`src/rtl/sprite_texel_gen_pkg.sv`:
```
// Shared definitions for the sprite texel address stage: texel coordinate
// width, minimum on-screen sprite size, controller state encoding and the
// step-width helper.
package sprite_texel_gen_pkg;

    // Texel coordinates address a 64x64 sprite ROM.
    localparam int TEXEL_W  = 6;
    // Smallest non-zero sprite size; keeps 65536/size inside 16 bits.
    localparam int SIZE_MIN = 4;

    typedef enum logic [1:0] {
        ST_IDLE   = 2'd0,
        ST_DIVIDE = 2'd1,
        ST_ARMED  = 2'd2
    } state_e;

    // Step is Q6.frac_bits: a whole texel index plus the fraction.
    function automatic int step_w(input int frac_bits);
        return TEXEL_W + frac_bits;
    endfunction

endpackage

```
`src/rtl/sprite_step_div.sv`:
```
// Sequential restoring divider computing 2^Q_W / divisor_i, one quotient
// bit per clock (Q_W+1 clocks after start_i). done_o and quot_o are
// combinational on the final iteration so the caller can capture the
// quotient on the same edge that retires the last bit.
module sprite_step_div #(
    parameter int DIVISOR_W = 10,
    parameter int Q_W       = 16
) (
    input  logic                 clk,
    input  logic                 reset_n,
    input  logic                 start_i,
    input  logic [DIVISOR_W-1:0] divisor_i,
    output logic                 busy_o,
    output logic                 done_o,
    output logic [Q_W-1:0]       quot_o
);

    localparam int DVD_W = Q_W + 1;
    localparam int REM_W = DIVISOR_W + 1;
    localparam int CNT_W = $clog2(DVD_W + 1);

    logic [DVD_W-1:0]     dvd_q, dvd_d, dvd_shift;
    logic [REM_W-1:0]     rem_q, rem_d, rem_sh;
    logic [DIVISOR_W-1:0] dsr_q, dsr_d;
    logic [CNT_W-1:0]     cnt_q, cnt_d;
    logic                 busy_q, busy_d;
    logic                 q_bit;

    // One restoring step per clock: shift in the next dividend bit,
    // subtract the divisor when it fits, shift the quotient bit in at LSB.
    always_comb begin
        rem_d     = rem_q;
        dvd_d     = dvd_q;
        dsr_d     = dsr_q;
        cnt_d     = cnt_q;
        busy_d    = busy_q;
        rem_sh    = {rem_q[REM_W-2:0], dvd_q[DVD_W-1]};
        q_bit     = (rem_sh >= {1'b0, dsr_q});
        dvd_shift = {dvd_q[DVD_W-2:0], q_bit};
        if (start_i) begin
            dvd_d  = DVD_W'(1) << Q_W;
            rem_d  = '0;
            dsr_d  = divisor_i;
            cnt_d  = CNT_W'(DVD_W);
            busy_d = 1'b1;
        end else if (busy_q) begin
            rem_d = q_bit ? (rem_sh - {1'b0, dsr_q}) : rem_sh;
            dvd_d = dvd_shift;
            cnt_d = cnt_q - CNT_W'(1);
            if (cnt_q == CNT_W'(1)) begin
                busy_d = 1'b0;
            end
        end
    end

    // Divider state registers; reset abandons any division in flight.
    always_ff @(posedge clk or negedge reset_n) begin
        if (!reset_n) begin
            dvd_q  <= '0;
            rem_q  <= '0;
            dsr_q  <= '0;
            cnt_q  <= '0;
            busy_q <= 1'b0;
        end else begin
            dvd_q  <= dvd_d;
            rem_q  <= rem_d;
            dsr_q  <= dsr_d;
            cnt_q  <= cnt_d;
            busy_q <= busy_d;
        end
    end

    assign busy_o = busy_q;
    assign done_o = busy_q && (cnt_q == CNT_W'(1));
    assign quot_o = dvd_shift[Q_W-1:0];

endmodule

```
`src/rtl/sprite_texel_gen.sv`:
```
// Sprite texel address stage: maps the raster position onto (col, row) of
// a 64x64 sprite ROM for one square, screen-space scaled sprite. The texel
// step 64/size is produced once per load by sprite_step_div; per-pixel and
// per-line stepping uses accumulators. Optional horizontal mirroring is
// built only when SPRITE_HFLIP_EN is defined.
//
// Handshake: a setup is taken on any clock where load_valid && load_ready;
// load_ready is low only while the step division is running.
module sprite_texel_gen
    import sprite_texel_gen_pkg::*;
#(
    parameter int H_BITS    = 10,
    parameter int V_BITS    = 10,
    parameter int SIZE_BITS = 10,
    parameter int FRAC_BITS = 10,
    parameter int H_LAST    = 799
) (
    input  logic                 clk,
    input  logic                 reset_n,
    input  logic [H_BITS-1:0]    hpos,
    input  logic [V_BITS-1:0]    vpos,
    input  logic                 load_valid,
    output logic                 load_ready,
    input  logic [H_BITS-1:0]    sprite_x,
    input  logic [V_BITS-1:0]    sprite_y,
    input  logic [SIZE_BITS-1:0] sprite_size,
    input  logic                 sprite_flip,
    output logic [TEXEL_W-1:0]   col,
    output logic [TEXEL_W-1:0]   row,
    output logic                 texel_valid
);

    localparam int STEP_W = step_w(FRAC_BITS);

    state_e                state_q, state_d;
    logic [H_BITS-1:0]     x_q;
    logic [V_BITS-1:0]     y_q;
    logic [SIZE_BITS-1:0]  size_q, size_cl;
    logic [STEP_W-1:0]     step_q, col_acc_q, col_acc_d, row_acc_q, row_acc_d;
    logic [TEXEL_W-1:0]    col_q, row_q, tex_col;
    logic                  valid_q, valid_d;
    logic                  accept, armed, h_in, v_in, line_end, row_zero;
    logic [H_BITS:0]       x_end;
    logic [V_BITS:0]       y_end;
    logic                  div_start, div_busy, div_done;
    logic [STEP_W-1:0]     div_quot;
    logic                  unused_ok;
`ifdef SPRITE_HFLIP_EN
    logic                  flip_q;
`endif

    assign load_ready = (state_q != ST_DIVIDE);
    assign accept     = load_valid && load_ready;
    assign armed      = (state_q == ST_ARMED);
    assign size_cl    = (sprite_size != '0 && sprite_size < SIZE_BITS'(SIZE_MIN))
                        ? SIZE_BITS'(SIZE_MIN) : sprite_size;
    assign div_start  = accept && (size_cl != '0);
    assign unused_ok  = &{1'b0, div_busy, sprite_flip};

    sprite_step_div #(
        .DIVISOR_W (SIZE_BITS),
        .Q_W       (STEP_W)
    ) u_div (
        .clk       (clk),
        .reset_n   (reset_n),
        .start_i   (div_start),
        .divisor_i (size_cl),
        .busy_o    (div_busy),
        .done_o    (div_done),
        .quot_o    (div_quot)
    );

    // Controller next state: a non-zero load always restarts the division.
    always_comb begin
        state_d = state_q;
        case (state_q)
            ST_IDLE:   if (div_start) state_d = ST_DIVIDE;
            ST_DIVIDE: if (div_done)  state_d = ST_ARMED;
            ST_ARMED:  if (accept)    state_d = div_start ? ST_DIVIDE : ST_IDLE;
            default:                  state_d = ST_IDLE;
        endcase
    end

    // Sprite window tests and accumulator/output next values.
    always_comb begin
        x_end     = {1'b0, x_q} + (H_BITS+1)'(size_q);
        y_end     = {1'b0, y_q} + (V_BITS+1)'(size_q);
        h_in      = ({1'b0, hpos} >= {1'b0, x_q}) && ({1'b0, hpos} < x_end);
        v_in      = ({1'b0, vpos} >= {1'b0, y_q}) && ({1'b0, vpos} < y_end);
        line_end  = (hpos == H_BITS'(H_LAST));
        // Restart the row count on the line ending just above the sprite;
        // a sprite at y == 0 restarts on any line ending outside it.
        row_zero  = (({1'b0, vpos} + (V_BITS+1)'(1)) == {1'b0, y_q})
                    || ((y_q == '0) && !v_in);
        col_acc_d = col_acc_q;
        row_acc_d = row_acc_q;
        if (accept) begin
            col_acc_d = '0;
            row_acc_d = '0;
        end else if (armed) begin
            if (hpos == x_q) begin
                col_acc_d = '0;
            end else if (h_in) begin
                col_acc_d = col_acc_q + step_q;
            end
            if (line_end) begin
                if (row_zero) begin
                    row_acc_d = '0;
                end else if (v_in) begin
                    row_acc_d = row_acc_q + step_q;
                end
            end
        end
        tex_col = col_acc_d[FRAC_BITS+TEXEL_W-1:FRAC_BITS];
`ifdef SPRITE_HFLIP_EN
        if (flip_q) begin
            tex_col = TEXEL_W'(63) - tex_col;
        end
`endif
        valid_d = armed && h_in && v_in && !accept;
    end

    // Controller state register.
    always_ff @(posedge clk or negedge reset_n) begin
        if (!reset_n) begin
            state_q <= ST_IDLE;
        end else begin
            state_q <= state_d;
        end
    end

    // Setup latches, step capture, accumulators and registered outputs.
    always_ff @(posedge clk or negedge reset_n) begin
        if (!reset_n) begin
            x_q       <= '0;
            y_q       <= '0;
            size_q    <= '0;
            step_q    <= '0;
            col_acc_q <= '0;
            row_acc_q <= '0;
            col_q     <= '0;
            row_q     <= '0;
            valid_q   <= 1'b0;
        end else begin
            if (accept) begin
                x_q    <= sprite_x;
                y_q    <= sprite_y;
                size_q <= size_cl;
            end
            if (div_done) begin
                step_q <= div_quot;
            end
            col_acc_q <= col_acc_d;
            row_acc_q <= row_acc_d;
            valid_q   <= valid_d;
            if (valid_d) begin
                col_q <= tex_col;
                row_q <= row_acc_q[FRAC_BITS+TEXEL_W-1:FRAC_BITS];
            end
        end
    end

`ifdef SPRITE_HFLIP_EN
    // Mirror request is latched with the rest of the setup.
    always_ff @(posedge clk or negedge reset_n) begin
        if (!reset_n) begin
            flip_q <= 1'b0;
        end else if (accept) begin
            flip_q <= sprite_flip;
        end
    end
`endif

    assign col         = col_q;
    assign row         = row_q;
    assign texel_valid = valid_q;

endmodule
```
`config.mk`:
```
export PLATFORM = asap7
export DESIGN_NAME = sprite_texel_gen
export DESIGN_NICKNAME = d
export VERILOG_FILES = /design/src/rtl/sprite_texel_gen_pkg.sv /design/src/rtl/sprite_step_div.sv /design/src/rtl/sprite_texel_gen.sv
export SDC_FILE = /design/constraint.sdc
export NUM_CORES = 1
export LEC_CHECK = 0
export BUFFER_PORTS_ARGS = -buffer_cell BUFx3_ASAP7_75t_R
export CELL_PAD_IN_SITES_DETAIL_PLACEMENT = 1
export CELL_PAD_IN_SITES_GLOBAL_PLACEMENT = 2
export CORE_MARGIN = 2
export CORE_UTILIZATION = 30
export CORNER = BC
export CTS_BUF_LIST = BUFx8_ASAP7_75t_R
export CTS_CLUSTER_DIAMETER = 20
export CTS_CLUSTER_SIZE = 20
export DETAILED_ROUTE_END_ITERATION = 6
export GPL_TIMING_DRIVEN = 0
export MAX_ROUTING_LAYER = M5
export PLACE_DENSITY = 0.69
export SLEW_MARGIN = 10
export SYNTH_ARGS = -nofsm -noshare
export SYNTH_HDL_FRONTEND = slang
export SYNTH_SLANG_ARGS = --single-unit
```
`constraint.sdc`:
```
# times in ps, capacitances in fF
create_clock -name clk -period 350 [get_ports clk]
set_clock_uncertainty 5 [all_clocks]
set_input_delay 0 -clock clk [delete_from_list [all_inputs] [get_ports clk]]
set_output_delay 0 -clock clk [all_outputs]
set_load 0.5 [all_outputs]
```
Word-level counts from Yosys, hierarchy flattened
Index checks and enable logic that the tools add are counted.
{"block": "op_classes", "addsub": 7, "eq_ne": 10, "n_reduce_logical": 25, "n_mux": 25, "order_cmp": 6}
{"cell": "$mux 16", "n": 9}
{"cell": "$mux 10", "n": 4}
{"cell": "$mux 17", "n": 2}
{"cell": "$add 16x16->16", "n": 2}
{"cell": "$add 10x10->11", "n": 2}
{"cell": "$lt 10x11->1", "n": 2}
{"cell": "$ge 10x10->1", "n": 2}
{"cell": "$reduce_bool 10->1", "n": 2}
{"cell": "$add 10x1->11 const B", "n": 1}
{"cell": "$eq 11x10->1", "n": 1}
{"cell": "$ge 11x10->1", "n": 1}
{"cell": "$eq 10x10->1", "n": 1}
{"cell": "$eq 10x10->1 const B", "n": 1}
{"cell": "$logic_and 1x1->1", "n": 10}
{"cell": "$logic_not 10->1", "n": 1}
{"cell": "$lt 10x3->1 const B", "n": 1}
{"cell": "$mux 5", "n": 2}
{"cell": "$sub 10x10->10", "n": 1}
{"cell": "$mux 2", "n": 3}
{"cell": "$ne 2x2->1 const B", "n": 3}
{"cell": "$pmux 2 s3", "n": 1}
{"cell": "$reduce_and 3->1", "n": 2}
{"cell": "$reduce_bool 2->1", "n": 3}
{"cell": "$reduce_bool 3->1", "n": 2}
{"cell": "other kinds (10)", "n": 14}
{"block": "totals", "output_inout_bits": 14, "inputBits": 54, "regBits": 136}

Longest topological paths before layout
Gate-level depths: netlist of the first run.
{"block": "logic_depth", "word_depth": 10, "ltp_mapped": 16, "depth_no_buf": 16}

Hierarchy
Synthesis of the first run repeated with hierarchy kept, for this count alone.
{"block": "hier_totals", "hier_cells": 1153, "hier_area_um2": 158.441}
{"mod": "sprite_texel_gen", "seq_area_each_um2": 35.254, "area_per_inst_um2": 119.920, "n_inst": 1, "cells_each": 873}
{"mod": "sprite_step_div", "seq_area_each_um2": 16.300, "area_per_inst_um2": 38.520, "n_inst": 1, "cells_each": 280}

Worst setup path after synthesis of the first run
No wires, ideal clock.
{"block": "synth_path", "kind": "reg-to-reg", "start": "register step_q[0]", "end": "register row_acc_q[14]", "path_slack_ps": -49.1, "stages_incl_launch_ff": 17, "arrival_time_ps": 379.3, "required_ps": 330.1, "cell_sequence": "DFFASRHQNx1 > OR2x2 > MAJx2 > MAJx2 > INVx1 > FAx1 > MAJx2 > MAJx2 > MAJx2 > MAJx2 > OA211x2 > AO32x1 > OA211x2 > MAJx2 > MAJx2 > XNOR2x2 > AO22x1"}
{"block": "synth_via", "elab_chain_cells": 6}
{"element": "start: declaration", "line": "sprite_texel_gen.sv:39", "source": "logic [STEP_W-1:0] step_q, col_acc_q, col_acc_d, row_acc_q, row_acc_d;"}
{"element": "start signal: assignment", "line": "sprite_texel_gen.sv:151", "source": "step_q <= div_quot;"}
{"element": "$add 16x16->16", "line": "sprite_texel_gen.sv:110", "source": "row_acc_d = row_acc_q + step_q;"}
{"element": "$mux 16", "line": "sprite_texel_gen.sv:109", "source": "end else if (v_in) begin"}
{"element": "$mux 16", "line": "sprite_texel_gen.sv:107", "source": "if (row_zero) begin"}
{"element": "$mux 16", "line": "sprite_texel_gen.sv:106", "source": "if (line_end) begin"}
{"element": "$mux 16", "line": "sprite_texel_gen.sv:100", "source": "end else if (armed) begin"}
{"element": "$mux 16", "line": "sprite_texel_gen.sv:97", "source": "if (accept) begin"}
{"element": "end signal: assignment", "line": "sprite_texel_gen.sv:154", "source": "row_acc_q <= row_acc_d;"}
{"element": "end: declaration", "line": "sprite_texel_gen.sv:39"}
No other way between the ends. The select of a mux whose other input is x is not followed.
A chain may end at the register's enable or synchronous reset.

Worst setup path in the final report of the first run
Same ends and word-level chain as after synthesis.

==> reports/qor.csv, run 1 <==
stage,metric,value,unit
run_status,outcome,"complete, but fails checks",
run_status,violations,setup timing,
cells_and_area,area_growth_syn_to_layout,26.2,%
logic_synthesis,postSynthCellCount,1112,
sta,final_max_slew_viol_count,0,
drt,wl_m2,1730,um
clocking,cts_htree_levels,4,
global_route,grt_overflow,0,
floorplanning,core_area,506,sq um
logic_synthesis,ys_warn_count,1,
logic_synthesis,avgSynthCellArea,0.138,sq um
clocking,path_clk_slew,13,ps
floorplanning,io_pins,68,
sta,period_share,112,%
cells_and_area,layout-drive-gt1-share,49.4,%
setup_path,crit_path_max_incr_delay,42,ps
setup_path,cp_max_fo,5,
drt,antenna_left,0,
clocking,cts_buffers,17,
global_route,grt_pass1_wl,6180,um
setup_path,path_delay_family,adder cells,
placed_design,post-place-cells,1475,
setup_path,crit_path_top_delay_cell,DFFASRHQNx1,
sta,tightest_slew,116,ps
worst_hold_path,min_delay_path_depth,6,
setup_path,worstSetupStartpointType,flop,
drt,dr.pass1.iters,4,
sta,slew_headroom,63.7,%
setup_path,path_cells,OR2x2 -> MAJx2 -> MAJx2 -> INVx2 -> FAx1 -> MAJx2 -> MAJx2 -> MAJx2 -> MAJx2 -> AO21x1 -> AO221x1 -> OA211x2 -> MAJx2 -> MAJx2 -> XNOR2x2 -> AO22x2,
global_route,grt_pass1_vias,11300,
drt,drcViolationCount,0,
setup_path,cp.required,382,ps
cells_and_area,antennaDiodeCount,0,
drt,wl_m3,1980,um
global_route,grt_start_max_net_pins,67,
pwr,cellPowerDensity,29900,nW/um^2
setup_path,end_kind,flop,
clocking,cts_tree,done,
drt,totalWireLength,4020,um
drt,vias_per_cell,6.92,
worst_hold_path,hold_path_class,input pin to flop,
floorplanning,initial_core_util,30.4,%
cells_and_area,nets,1605,
sta,fmax,2560,MHz
clocking,clock_tree.root_cell,BUFx8,
pwr,p_leak,116,nW
worst_hold_path,hold_end,size_q[5],
sta,setup_viol,31,
sta,finalHoldViolations,0,
global_route,grt_usage,9.06,%
setup_path,cp_data_arrival_time,423,ps
clocking,clk_path_buf_depth,2,
worst_hold_path,holdCritStartpoint,sprite_size[5],
floorplanning,die_area,709,sq um
placed_design,hpwlAfterDp,2840,um
setup_path,critPathKind,flop to flop,
setup_path,reg2reg_to,row_acc_q[14],
logic_synthesis,synth_seq_cells,136,
sta,period_needed,391,ps
run,drv_cap,0,
clocking,cts_sinks,136,
logic_synthesis,async_flop_share,100,%
clocking,clkLatencyLatePin,55,ps
logic_synthesis,ys.flop_type,DFFASRHQNx1,
sta,timing.final.ws_setup,-41.1,ps
sta,rsz0062_at_grt,true,
drt,via_count,11900,
sta,setup_tns,-659,ps
logic_synthesis,synth_area,154,sq um
setup_path,path_buf_inv,1,
placed_design,routabilityCongestion,0.632,
logic_synthesis,synth_cell_types,49,
drt,routed.top_layer,M5,
floorplanning,die_x,26.6,um
drt,drt_iter0_markers,277,
drt,m4WireLength,234,um
setup_path,rr_startpoint,step_q[0],
pwr,p_total,5.79,mW
setup_path,path_common_cell,MAJx2,
cells_and_area,instances_no_fill,1722,
pwr,peakVddDrop,5.67,mV
setup_path,rrSetupSlack,-41,ps
logic_synthesis,yosysSeqAreaShare,33.6,%
cells_and_area,utilization,38.3,%
drt,wl_per_cell,2.34,um
floorplanning,rows,83,
floorplanning,die_y,26.6,um
setup_path,worst-path-stages,16,
placed_design,portBuffers,60,
setup_path,reg2regPathDepth,16,
==> how the worst max path moves through the flow <==
stage                 start             to  slack (ps)
6_report          step_q[0]  row_acc_q[14]         -41
5_1_grt        row_acc_q[0]  row_acc_q[14]         -50
3_5_place_dp      step_q[0]  row_acc_q[14]         -62
4_1_cts           step_q[0]  row_acc_q[14]         -45
2_1_floorplan     step_q[0]  row_acc_q[14]         -47
3_3_place_gp      step_q[0]  row_acc_q[14]         -61
==> state kept, by name, summed over array words and instances, names as in the netlist, 16 cells and up <==
name	flops
u_div.dvd_q	17
col_acc_q	16
row_acc_q	16
step_q	16
==> layer usage <==
| metal | global-route usage [%] | vias to the layer above |
|---|---|---|
| M1 | - | 4570 |
| M2 | 16.1 | 6910 |
| M3 | 14.0 | 385 |
| M4 | 1.99 | 58 |
| M5 | 1.71 | 0 |
| M6 | - | 0 |
| M7 | - | - |
==> synth_stat cells (2+ instances only) <==
library cell,count,area share (%)
BUFx2,62,2.9
BUFx3,7,0.40
OA211x2,32,2.4
NOR2x1,46,2.6
AOI22x1,5,0.47
XOR2x2,40,4.2
AND5x1,3,0.23
AOI221x1,2,0.27
XNOR2x1,3,0.34
NAND3x1,4,0.42
AO31x2,4,0.61
MAJx2,46,3.9
AND3x1,34,1.9
AOI211x1,7,0.80
AOI21x1,16,1.2
OR2x2,40,2.3
BUFx6f,5,0.47
AO22x2,2,0.19
OA222x2,4,0.46
NOR3x1,4,0.42
AO22x1,19,1.6
OA22x2,11,1.0
INVx1,111,3.2
OAI22x1,18,1.7
OAI21x1,13,0.99
OR3x1,13,0.74
AND2x2,56,3.2
BUFx4f,3,0.23
AND4x1,22,1.5
XNOR2x2,57,6.0
FAx1,7,0.93
AO32x1,12,0.91
NAND2x1,74,4.2
DFFASRHQNx1,136,34
OA21x2,60,4.0
AO21x1,79,4.5
OA31x2,8,1.1
AO221x1,22,2.1
OR4x1,15,1.0
==> worst register-to-register path, stage by stage, from the launching register on <==
cell	delay, ps
DFFASRHQNx1	42
OR2x2	21
MAJx2	21
MAJx2	20
INVx2	7
FAx1	20
MAJx2	27
MAJx2	22
MAJx2	21
MAJx2	24
AO21x1	21
AO221x1	21
OA211x2	28
MAJx2	22
MAJx2	20
XNOR2x2	20
AO22x2	15
==> layout make-up <==
type,count,area [sq um]
Sequential cell,136,51.6
Buffer,76,6.77
Fill cell,3099,312
Tie cell,136,5.95
Clock inverter,13,1.37
Multi-Input combinational cell,785,91.6
Clock buffer,18,3.15
Inverter,112,4.99
Timing Repair Buffer,280,23.6
Tap cell,166,4.84
==> per-stage QoR <==
step / hold WS (ps) / setup slack, ps / area [sq um]
floorplan: -21.9 / -47.1 / 160
global placement: 8.84 / -61.4 / 170
detailed placement: 3.76 / -62.1 / 170
CTS: 0.0450 / -44.8 / 191
global route: 2.45 / -50.3 / 194
finish: 6.25 / -41.1 / 194
==> cell usage in the layout, fill, tap and decap left out, types with 13 or more instances in the layout <==
| cell type | instances |
|---|---|
| AO21x1 | 76 |
| BUFx6f | 20 |
| AOI21x1 | 16 |
| MAJx2 | 46 |
| OAI22x1 | 18 |
| AND3x1 | 33 |
| BUFx3 | 122 |
| BUFx2 | 206 |
| OR4x1 | 15 |
| BUFx8 | 18 |
| XOR2x2 | 40 |
| OA211x2 | 32 |
| AO221x1 | 21 |
| AND2x2 | 47 |
| OAI21x1 | 13 |
| INVx1 | 110 |
| OR2x2 | 39 |
| AND4x1 | 21 |
| AO22x1 | 16 |
| TIEHIx1 | 136 |
| NOR2x1 | 45 |
| XNOR2x2 | 57 |
| NAND2x1 | 71 |
| OA21x2 | 60 |
| DFFASRHQNx1 | 136 |
==> power breakdown <==
part,leakage (nW),internal (mW),switching (mW)
clock,3.62,0.256,0.266
combinational,96.8,2.36,1.83
sequential,15.2,0.881,0.196
total,116,3.49,2.29
==> cells by family after synthesis <==
kind of cell    Yosys count  share of synthesized area (%)
compound gates          319                           24.9
xor+xnor                100                           10.5
fa+ha+maj                53                           4.86
buf+inv                 190                           7.44
flops                   136                           33.6
other cells               1                         0.0285
simple gates            313                           18.7
==> repair_timing <==
action                                  4_1_cts  5_1_grt
hold buffers                                148        1
endpoints found under the hold margin       114        1
gates resized for setup                      37       20
cloned                                        5        0
endpoints found under the setup margin       52       53
setup buffers                                48       19
pin swaps                                    46       63
Note: power is estimated with default switching activity, not from simulation.
==> run 2: changes to the inputs <==
--- a/config.mk
+++ b/config.mk
@@ -18,6 +18,7 @@
 export GPL_TIMING_DRIVEN = 0
 export MAX_ROUTING_LAYER = M5
 export PLACE_DENSITY = 0.69
+export REMOVE_ABC_BUFFERS = 1
 export SLEW_MARGIN = 10
 export SYNTH_ARGS = -nofsm -noshare
 export SYNTH_HDL_FRONTEND = slang
==> reports/qor.csv, run 2 (synthesis results as in run 1) <==
stage,metric,value,unit,change
cells_and_area,area_growth_syn_to_layout,24.3,%,
run_status,outcome,"complete, but fails checks",,
setup_path,critPathKind,flop to flop,,
clocking,clock_tree.root_cell,BUFx8,,
cells_and_area,largest_register,u_div.dvd_q,,
global_route,grt_start_max_net_pins,57,,-15%
placed_design,portBuffers,66,,+10%
worst_hold_path,hold_end,x_q[9],,
clocking,cts_sinks,136,,unchanged
clocking,path_clk_slew,14,ps,about the same
cells_and_area,design_area,191,sq um,-1.5%
clocking,cts_buffers,17,,unchanged
clocking,clkLatencyLatePin,52,ps,-3 ps
sta,fin_hold_ws,4.14,ps,-2.11 ps
setup_path,rrSetupSlack,-50,ps,-9 ps
global_route,grt_usage,8.59,%,-0.47 points
setup_path,rr_startpoint,step_q[0],,
sta,period_needed,400,ps,+9.36 ps
floorplanning,die_x,26.6,um,unchanged
floorplanning,io_pins,68,,unchanged
clocking,cts_htree_levels,4,,unchanged
floorplanning,rows,83,,unchanged
cells_and_area,layout_common_cells,"155 x BUFx3, 136 x DFFASRHQNx1, 136 x TIEHIx1, 129 x BUFx2, 110 x INVx1",,
clocking,cts_tree,done,,
sta,timing.final.ws_setup,-50.4,ps,-9.36 ps
sta,final_max_slew_viol_count,0,,unchanged
placed_design,post_dp_cell_area,164,sq um,-3.5%
global_route,grt_pass1_vias,11100,,-1.5%
floorplanning,die_area,709,sq um,unchanged
cells_and_area,fillers,3012,,-2.8%
drt,drcViolationCount,0,,unchanged
sta,fmax,2500,MHz,-2.3%
clocking,clk_path_buf_depth,2,,unchanged
cells_and_area,layout-drive-gt1-share,47.7,%,-1.7 points
drt,totalWireLength,3900,um,-3.2%
run_status,violations,setup timing,,
cells_and_area,layout_commonest_cell,BUFx3,,
worst_hold_path,min_delay_path_depth,6,,unchanged
drt,drt_iter0_markers,317,,+14%
sta,slew_headroom,30.8,%,-33 points
drt,wl_per_cell,2.32,um,-0.56%
floorplanning,die_y,26.6,um,unchanged
setup_path,worstSetupStartpointType,flop,,
cells_and_area,antennaDiodeCount,0,,unchanged
setup_path,cp_data_arrival_time,432,ps,+9 ps
setup_path,end_kind,flop,,
pwr,cellPowerDensity,30200,nW/um^2,+1.2%
sta,period_share,114,%,+2.7 points
cells_and_area,largest_reg_flops,17,,unchanged
placed_design,hpwlAfterDp,2560,um,-9.6%
setup_path,cp.required,381,ps,about the same
global_route,grt_pass1_wl,5970,um,-3.3%
worst_hold_path,holdCritStartpoint,sprite_x[9],,
worst_hold_path,hold_path_class,input pin to flop,,
drt,dr.pass1.iters,4,,unchanged
drt,antenna_left,0,,unchanged
drt,vias_per_cell,7.03,,+1.5%
setup_path,reg2regPathDepth,16,,unchanged
pwr,peakVddDrop,6.09,mV,+7.4%
sta,finalHoldViolations,0,,unchanged
cells_and_area,nets,1559,,-2.9%
sta,rsz0062_at_grt,true,,
sta,setup_viol,30,,-3.2%
drt,via_count,11800,,-1.1%
sta,tightest_slew,221,ps,+105 ps
pwr,p_leak,113,nW,-2.5%
floorplanning,core_area,506,sq um,unchanged
global_route,grt_overflow,0,,unchanged
placed_design,routabilityCongestion,0.594,,-6.0%
run,drv_cap,0,,unchanged
setup_path,cp_max_fo,5,,unchanged
setup_path,reg2reg_to,row_acc_q[14],,
pwr,p_total,5.77,mW,-0.27%
floorplanning,initial_core_util,30.4,%,unchanged
==> run 2: cell count changes in the layout (fill, tap and decap cells not counted), moves of 3 or more <==
cell,previous run,this run
BUFx2,206,129
BUFx3,122,155
BUFx6f,20,17
CKINVDCx6p67,0,3
==> run 2: timing repair <==
action	in CTS	in global routing
setup buffers	76	33
setup endpoints to repair	67	49
pin swaps	32	43
gates cloned	4	0
hold buffers	129	0
endpoints found under the hold margin	124	0
resized for setup	16	19
==> run 2: report_power, final <==
part	leakage (nW)	switching [mW]	internal [mW]
clock	3.68	0.279	0.250
sequential	15.2	0.345	0.881
combinational	93.8	1.67	2.34
total	113	2.30	3.47
==> run 2: area by class of cell <==
cell class	count	area [sq um]	area share [%]
timing repair inverter	3	0.365	0.191
sequential	136	51.6	27.0
timing repair buffer	306	26.6	13.9
multi-input combinational	786	91.6	48.0
clock buffer	17	2.97	1.56
inverter	112	5.02	2.63
tap	166	4.84	2.53
clock inverter	15	2.07	1.08
tie	136	5.95	3.11
==> run 2: routing by layer <==
metal	routed length (um)	GRT usage [%]	up-vias
M4	257	2.04	62
M1	-	-	4481
M5	94	1.35	0
M3	1960	13.7	379
M7	0	-	-
M6	0	-	0
M2	1580	14.9	6869
==> run 2: worst max path at each step <==
| stage | depth (start not counted) | from | end | slack [ps] |
|---|---|---|---|---|
| final | 16 | step_q[0] | row_acc_q[14] | -50 |
| after global routing | 16 | step_q[0] | row_acc_q[14] | -59 |
| after CTS | 16 | step_q[0] | row_acc_q[14] | -63 |
| after detailed placement | 16 | step_q[0] | row_acc_q[14] | -66 |
| after global placement | 16 | step_q[0] | row_acc_q[14] | -64 |
| after floorplan | 16 | step_q[0] | row_acc_q[14] | -51 |
==> run 2: worst max-delay path: stages (launching register included) <==
cell	delay [ps]
DFFASRHQNx1	52
OR2x2	23
MAJx2	20
MAJx2	20
INVx2	7
FAx1	18
MAJx2	25
MAJx2	22
MAJx2	21
MAJx2	24
OA211x2	24
AO32x1	22
OA211x2	24
MAJx2	21
MAJx2	20
XNOR2x2	20
AO22x1	15
==> run 2: through the flow <==
| step | util [%] | instances | setup WS, ps | TNS, ps |
|---|---|---|---|---|
| floorplan | - | 1169 | -50.9 | -355 |
| global placement | 32.4 | 1401 | -63.8 | -1992 |
| detailed placement | 32.5 | 1403 | -65.7 | -2068 |
| CTS | 37.0 | 1644 | -63.0 | -458 |
| global route | 37.8 | 1677 | -59.0 | -746 |
| finish | 37.8 | 1677 | -50.4 | -464 |
==> run 3: changes to the inputs <==
--- a/config.mk
+++ b/config.mk
@@ -5,9 +5,10 @@
 export SDC_FILE = /design/constraint.sdc
 export NUM_CORES = 1
 export LEC_CHECK = 0
-export BUFFER_PORTS_ARGS = -buffer_cell BUFx3_ASAP7_75t_R
+export BUFFER_PORTS_ARGS = -buffer_cell BUFx2_ASAP7_75t_R
 export CELL_PAD_IN_SITES_DETAIL_PLACEMENT = 1
 export CELL_PAD_IN_SITES_GLOBAL_PLACEMENT = 2
+export CORE_ASPECT_RATIO = 1.4
 export CORE_MARGIN = 2
 export CORE_UTILIZATION = 30
 export CORNER = BC
@@ -19,6 +20,7 @@
 export MAX_ROUTING_LAYER = M5
 export PLACE_DENSITY = 0.69
 export REMOVE_ABC_BUFFERS = 1
+export SETUP_SLACK_MARGIN = 30.0
 export SLEW_MARGIN = 10
 export SYNTH_ARGS = -nofsm -noshare
 export SYNTH_HDL_FRONTEND = slang
==> reports/qor.csv, run 3 (synthesis results as in run 1) <==
stage,metric,value,unit,change
setup_path,cp.required,380,ps,about the same
cells_and_area,area_growth_syn_to_layout,24.4,%,about the same
setup_path,path_cells,OR2x2 -> MAJx2 -> MAJx2 -> INVx2 -> FAx1 -> MAJx2 -> MAJx2 -> MAJx2 -> MAJx2 -> OA211x2 -> AO32x1 -> OA211x2 -> MAJx2 -> MAJx2 -> XNOR2x2 -> AO22x1,,
run_status,violations,setup timing,,
floorplanning,io_pins,68,,unchanged
floorplanning,die_y,30.8,um,+16%
cells_and_area,fillers,3063,,+1.7%
setup_path,path_delay_family,adder cells,,
drt,via_count,11600,,-1.6%
pwr,p_leak,112,nW,-0.84%
worst_hold_path,hold_path_class,input pin to asynchronous set/reset pin,,
sta,fmax,2530,MHz,+1.3%
sta,period_share,113,%,-1.5 points
drt,dr.pass1.iters,4,,unchanged
run,drv_cap,0,,unchanged
placed_design,portBuffers,66,,unchanged
cells_and_area,layout_commonest_cell,BUFx2,,
setup_path,cp_max_fo,5,,unchanged
cells_and_area,largest_register,u_div.dvd_q,,
clocking,path_clk_slew,13,ps,about the same
sta,setup_viol,38,,+27%
drt,totalWireLength,3950,um,+1.5%
sta,period_needed,395,ps,-5.22 ps
cells_and_area,layout-drive-gt1-share,47.6,%,-0.16 points
cells_and_area,antennaDiodeCount,0,,unchanged
sta,setup_tns,-499,ps,-34.9 ps
drt,wl_per_cell,2.31,um,-0.59%
clocking,cts_tree,done,,
clocking,cts_htree_levels,4,,unchanged
setup_path,path_common_cell,MAJx2,,
setup_path,worstSetupStartpointType,flop,,
setup_path,path_buf_inv,1,,unchanged
clocking,clock_tree.root_cell,BUFx8,,
floorplanning,core_area,504,sq um,-0.29%
floorplanning,rows,98,,+18%
global_route,grt_usage,8.78,%,+0.20 points
sta,timing.final.ws_setup,-45.2,ps,+5.22 ps
setup_path,critPathKind,flop to flop,,
global_route,grt_pass1_vias,11200,,+1.2%
placed_design,hpwlAfterDp,2650,um,+3.3%
drt,antenna_left,0,,unchanged
sta,final_max_slew_viol_count,0,,unchanged
placed_design,routabilityCongestion,0.592,,-0.30%
cells_and_area,layout_common_cells,"193 x BUFx2, 136 x DFFASRHQNx1, 136 x TIEHIx1, 110 x INVx1, 93 x BUFx3",,
floorplanning,die_x,23.1,um,-13%
clocking,clk_path_buf_depth,2,,unchanged
drt,drt_iter0_markers,222,,-30%
drt,vias_per_cell,6.78,,-3.6%
sta,fin_hold_ws,3.26,ps,-0.878 ps
sta,finalHoldViolations,0,,unchanged
cells_and_area,utilization,37.9,%,+0.12 points
drt,drcViolationCount,0,,unchanged
global_route,grt_overflow,0,,unchanged
sta,tightest_slew,185,ps,-36.2 ps
pwr,cellPowerDensity,30600,nW/um^2,+1.1%
clocking,cts_sinks,136,,unchanged
floorplanning,die_area,712,sq um,+0.36%
clocking,clkLatencyLatePin,50,ps,-2 ps
sta,rsz0062_at_grt,true,,
pwr,peakVddDrop,6.09,mV,about the same
global_route,grt_start_max_net_pins,48,,-16%
cells_and_area,nets,1564,,+0.32%
setup_path,cp_data_arrival_time,425,ps,-6 ps
cells_and_area,largest_reg_flops,17,,unchanged
setup_path,crit_path_top_delay_cell,DFFASRHQNx1,,
floorplanning,initial_core_util,30.5,%,+0.088 points
setup_path,end_kind,flop,,
clocking,cts_buffers,17,,unchanged
sta,slew_headroom,42.1,%,+11 points
cells_and_area,multi_input_area,91.5,sq um,-0.13%
cells_and_area,regArea,51.6,sq um,unchanged
setup_path,crit_path_max_incr_delay,44,ps,-8 ps
run_status,outcome,"complete, but fails checks",,
global_route,grt_pass1_wl,6030,um,+0.90%
[run 3: cell types whose count changed in the layout (fill, tap and decap cells not counted), moves of 3 or more]
cell	previous run	this run
BUFx2	129	193
INVx4	1	4
BUFx3	155	93
INVx5	6	2
NAND2x2	4	1
BUFx8	17	20
CKINVDCx6p67	3	0
NAND2x1	70	73
[run 3: final timing paths]
| check | startpoint | end | slack, ps | depth (start not counted) |
|---|---|---|---|---|
| max in group asynchronous | reset_n | u_div.rem_q[5] | 245 | 7 |
| min in group clk | sprite_y[0] | y_q[0] | 4 | 6 |
| max reg2reg | step_q[0] | row_acc_q[14] | -45 | 16 |
| min reg2reg | col[4] | col[4] | 35 | 1 |
| max | step_q[0] | row_acc_q[14] | -45 | 16 |
| min | reset_n | col[0] | 3 | 6 |
[run 3: cell type report]
cell class | count | share of cell area [%]
tie | 136 | 3.11
clock inverter | 12 | 0.481
clock buffer | 20 | 1.83
multi-input combinational | 787 | 47.9
sequential | 136 | 27.0
inverter | 112 | 2.63
timing repair inverter | 3 | 0.191
tap | 196 | 2.99
timing repair buffer | 310 | 13.9
[run 3: tightest hold or removal path, stage by stage]
cell,delay (ps)
BUFx2,10
BUFx2,11
BUFx2,12
BUFx3,11
BUFx2,16
BUFx16f,18
[run 3: timing repair]
item                       in CTS  in global routing
hold endpoints to repair      155                  0
hold buffers                  128                  0
setup endpoints to repair      84                 58
pin swaps                      50                 39
setup buffers                  88                 24
resized for setup              30                  5
cloned                          6                  0
[run 3: through the flow]
stage	instance area (sq um)	total power, mW	std cells	worst slack (ps)
final	191	5.84	1712	-45.2
after global routing	191	6.05	1712	-51.1
after CTS	188	5.76	1688	-49.3
after detailed placement	165	4.60	1434	-66.4
after global placement	164	4.56	1431	-64.8
after floorplan	153	4.18	1169	-50.9
[run 3: where the power goes]
group | internal, mW | total [mW] | switching, mW
Combinational | 2.38 | 4.08 | 1.70
Sequential | 0.882 | 1.23 | 0.344
Clock | 0.274 | 0.525 | 0.250
Total | 3.54 | 5.84 | 2.30
[run 3: routing by layer]
layer	wire, um	track usage [%]
M4	194	1.58
M7	0	-
M5	108	2.06
M6	0	-
M2	1420	12.9
M3	2230	15.9
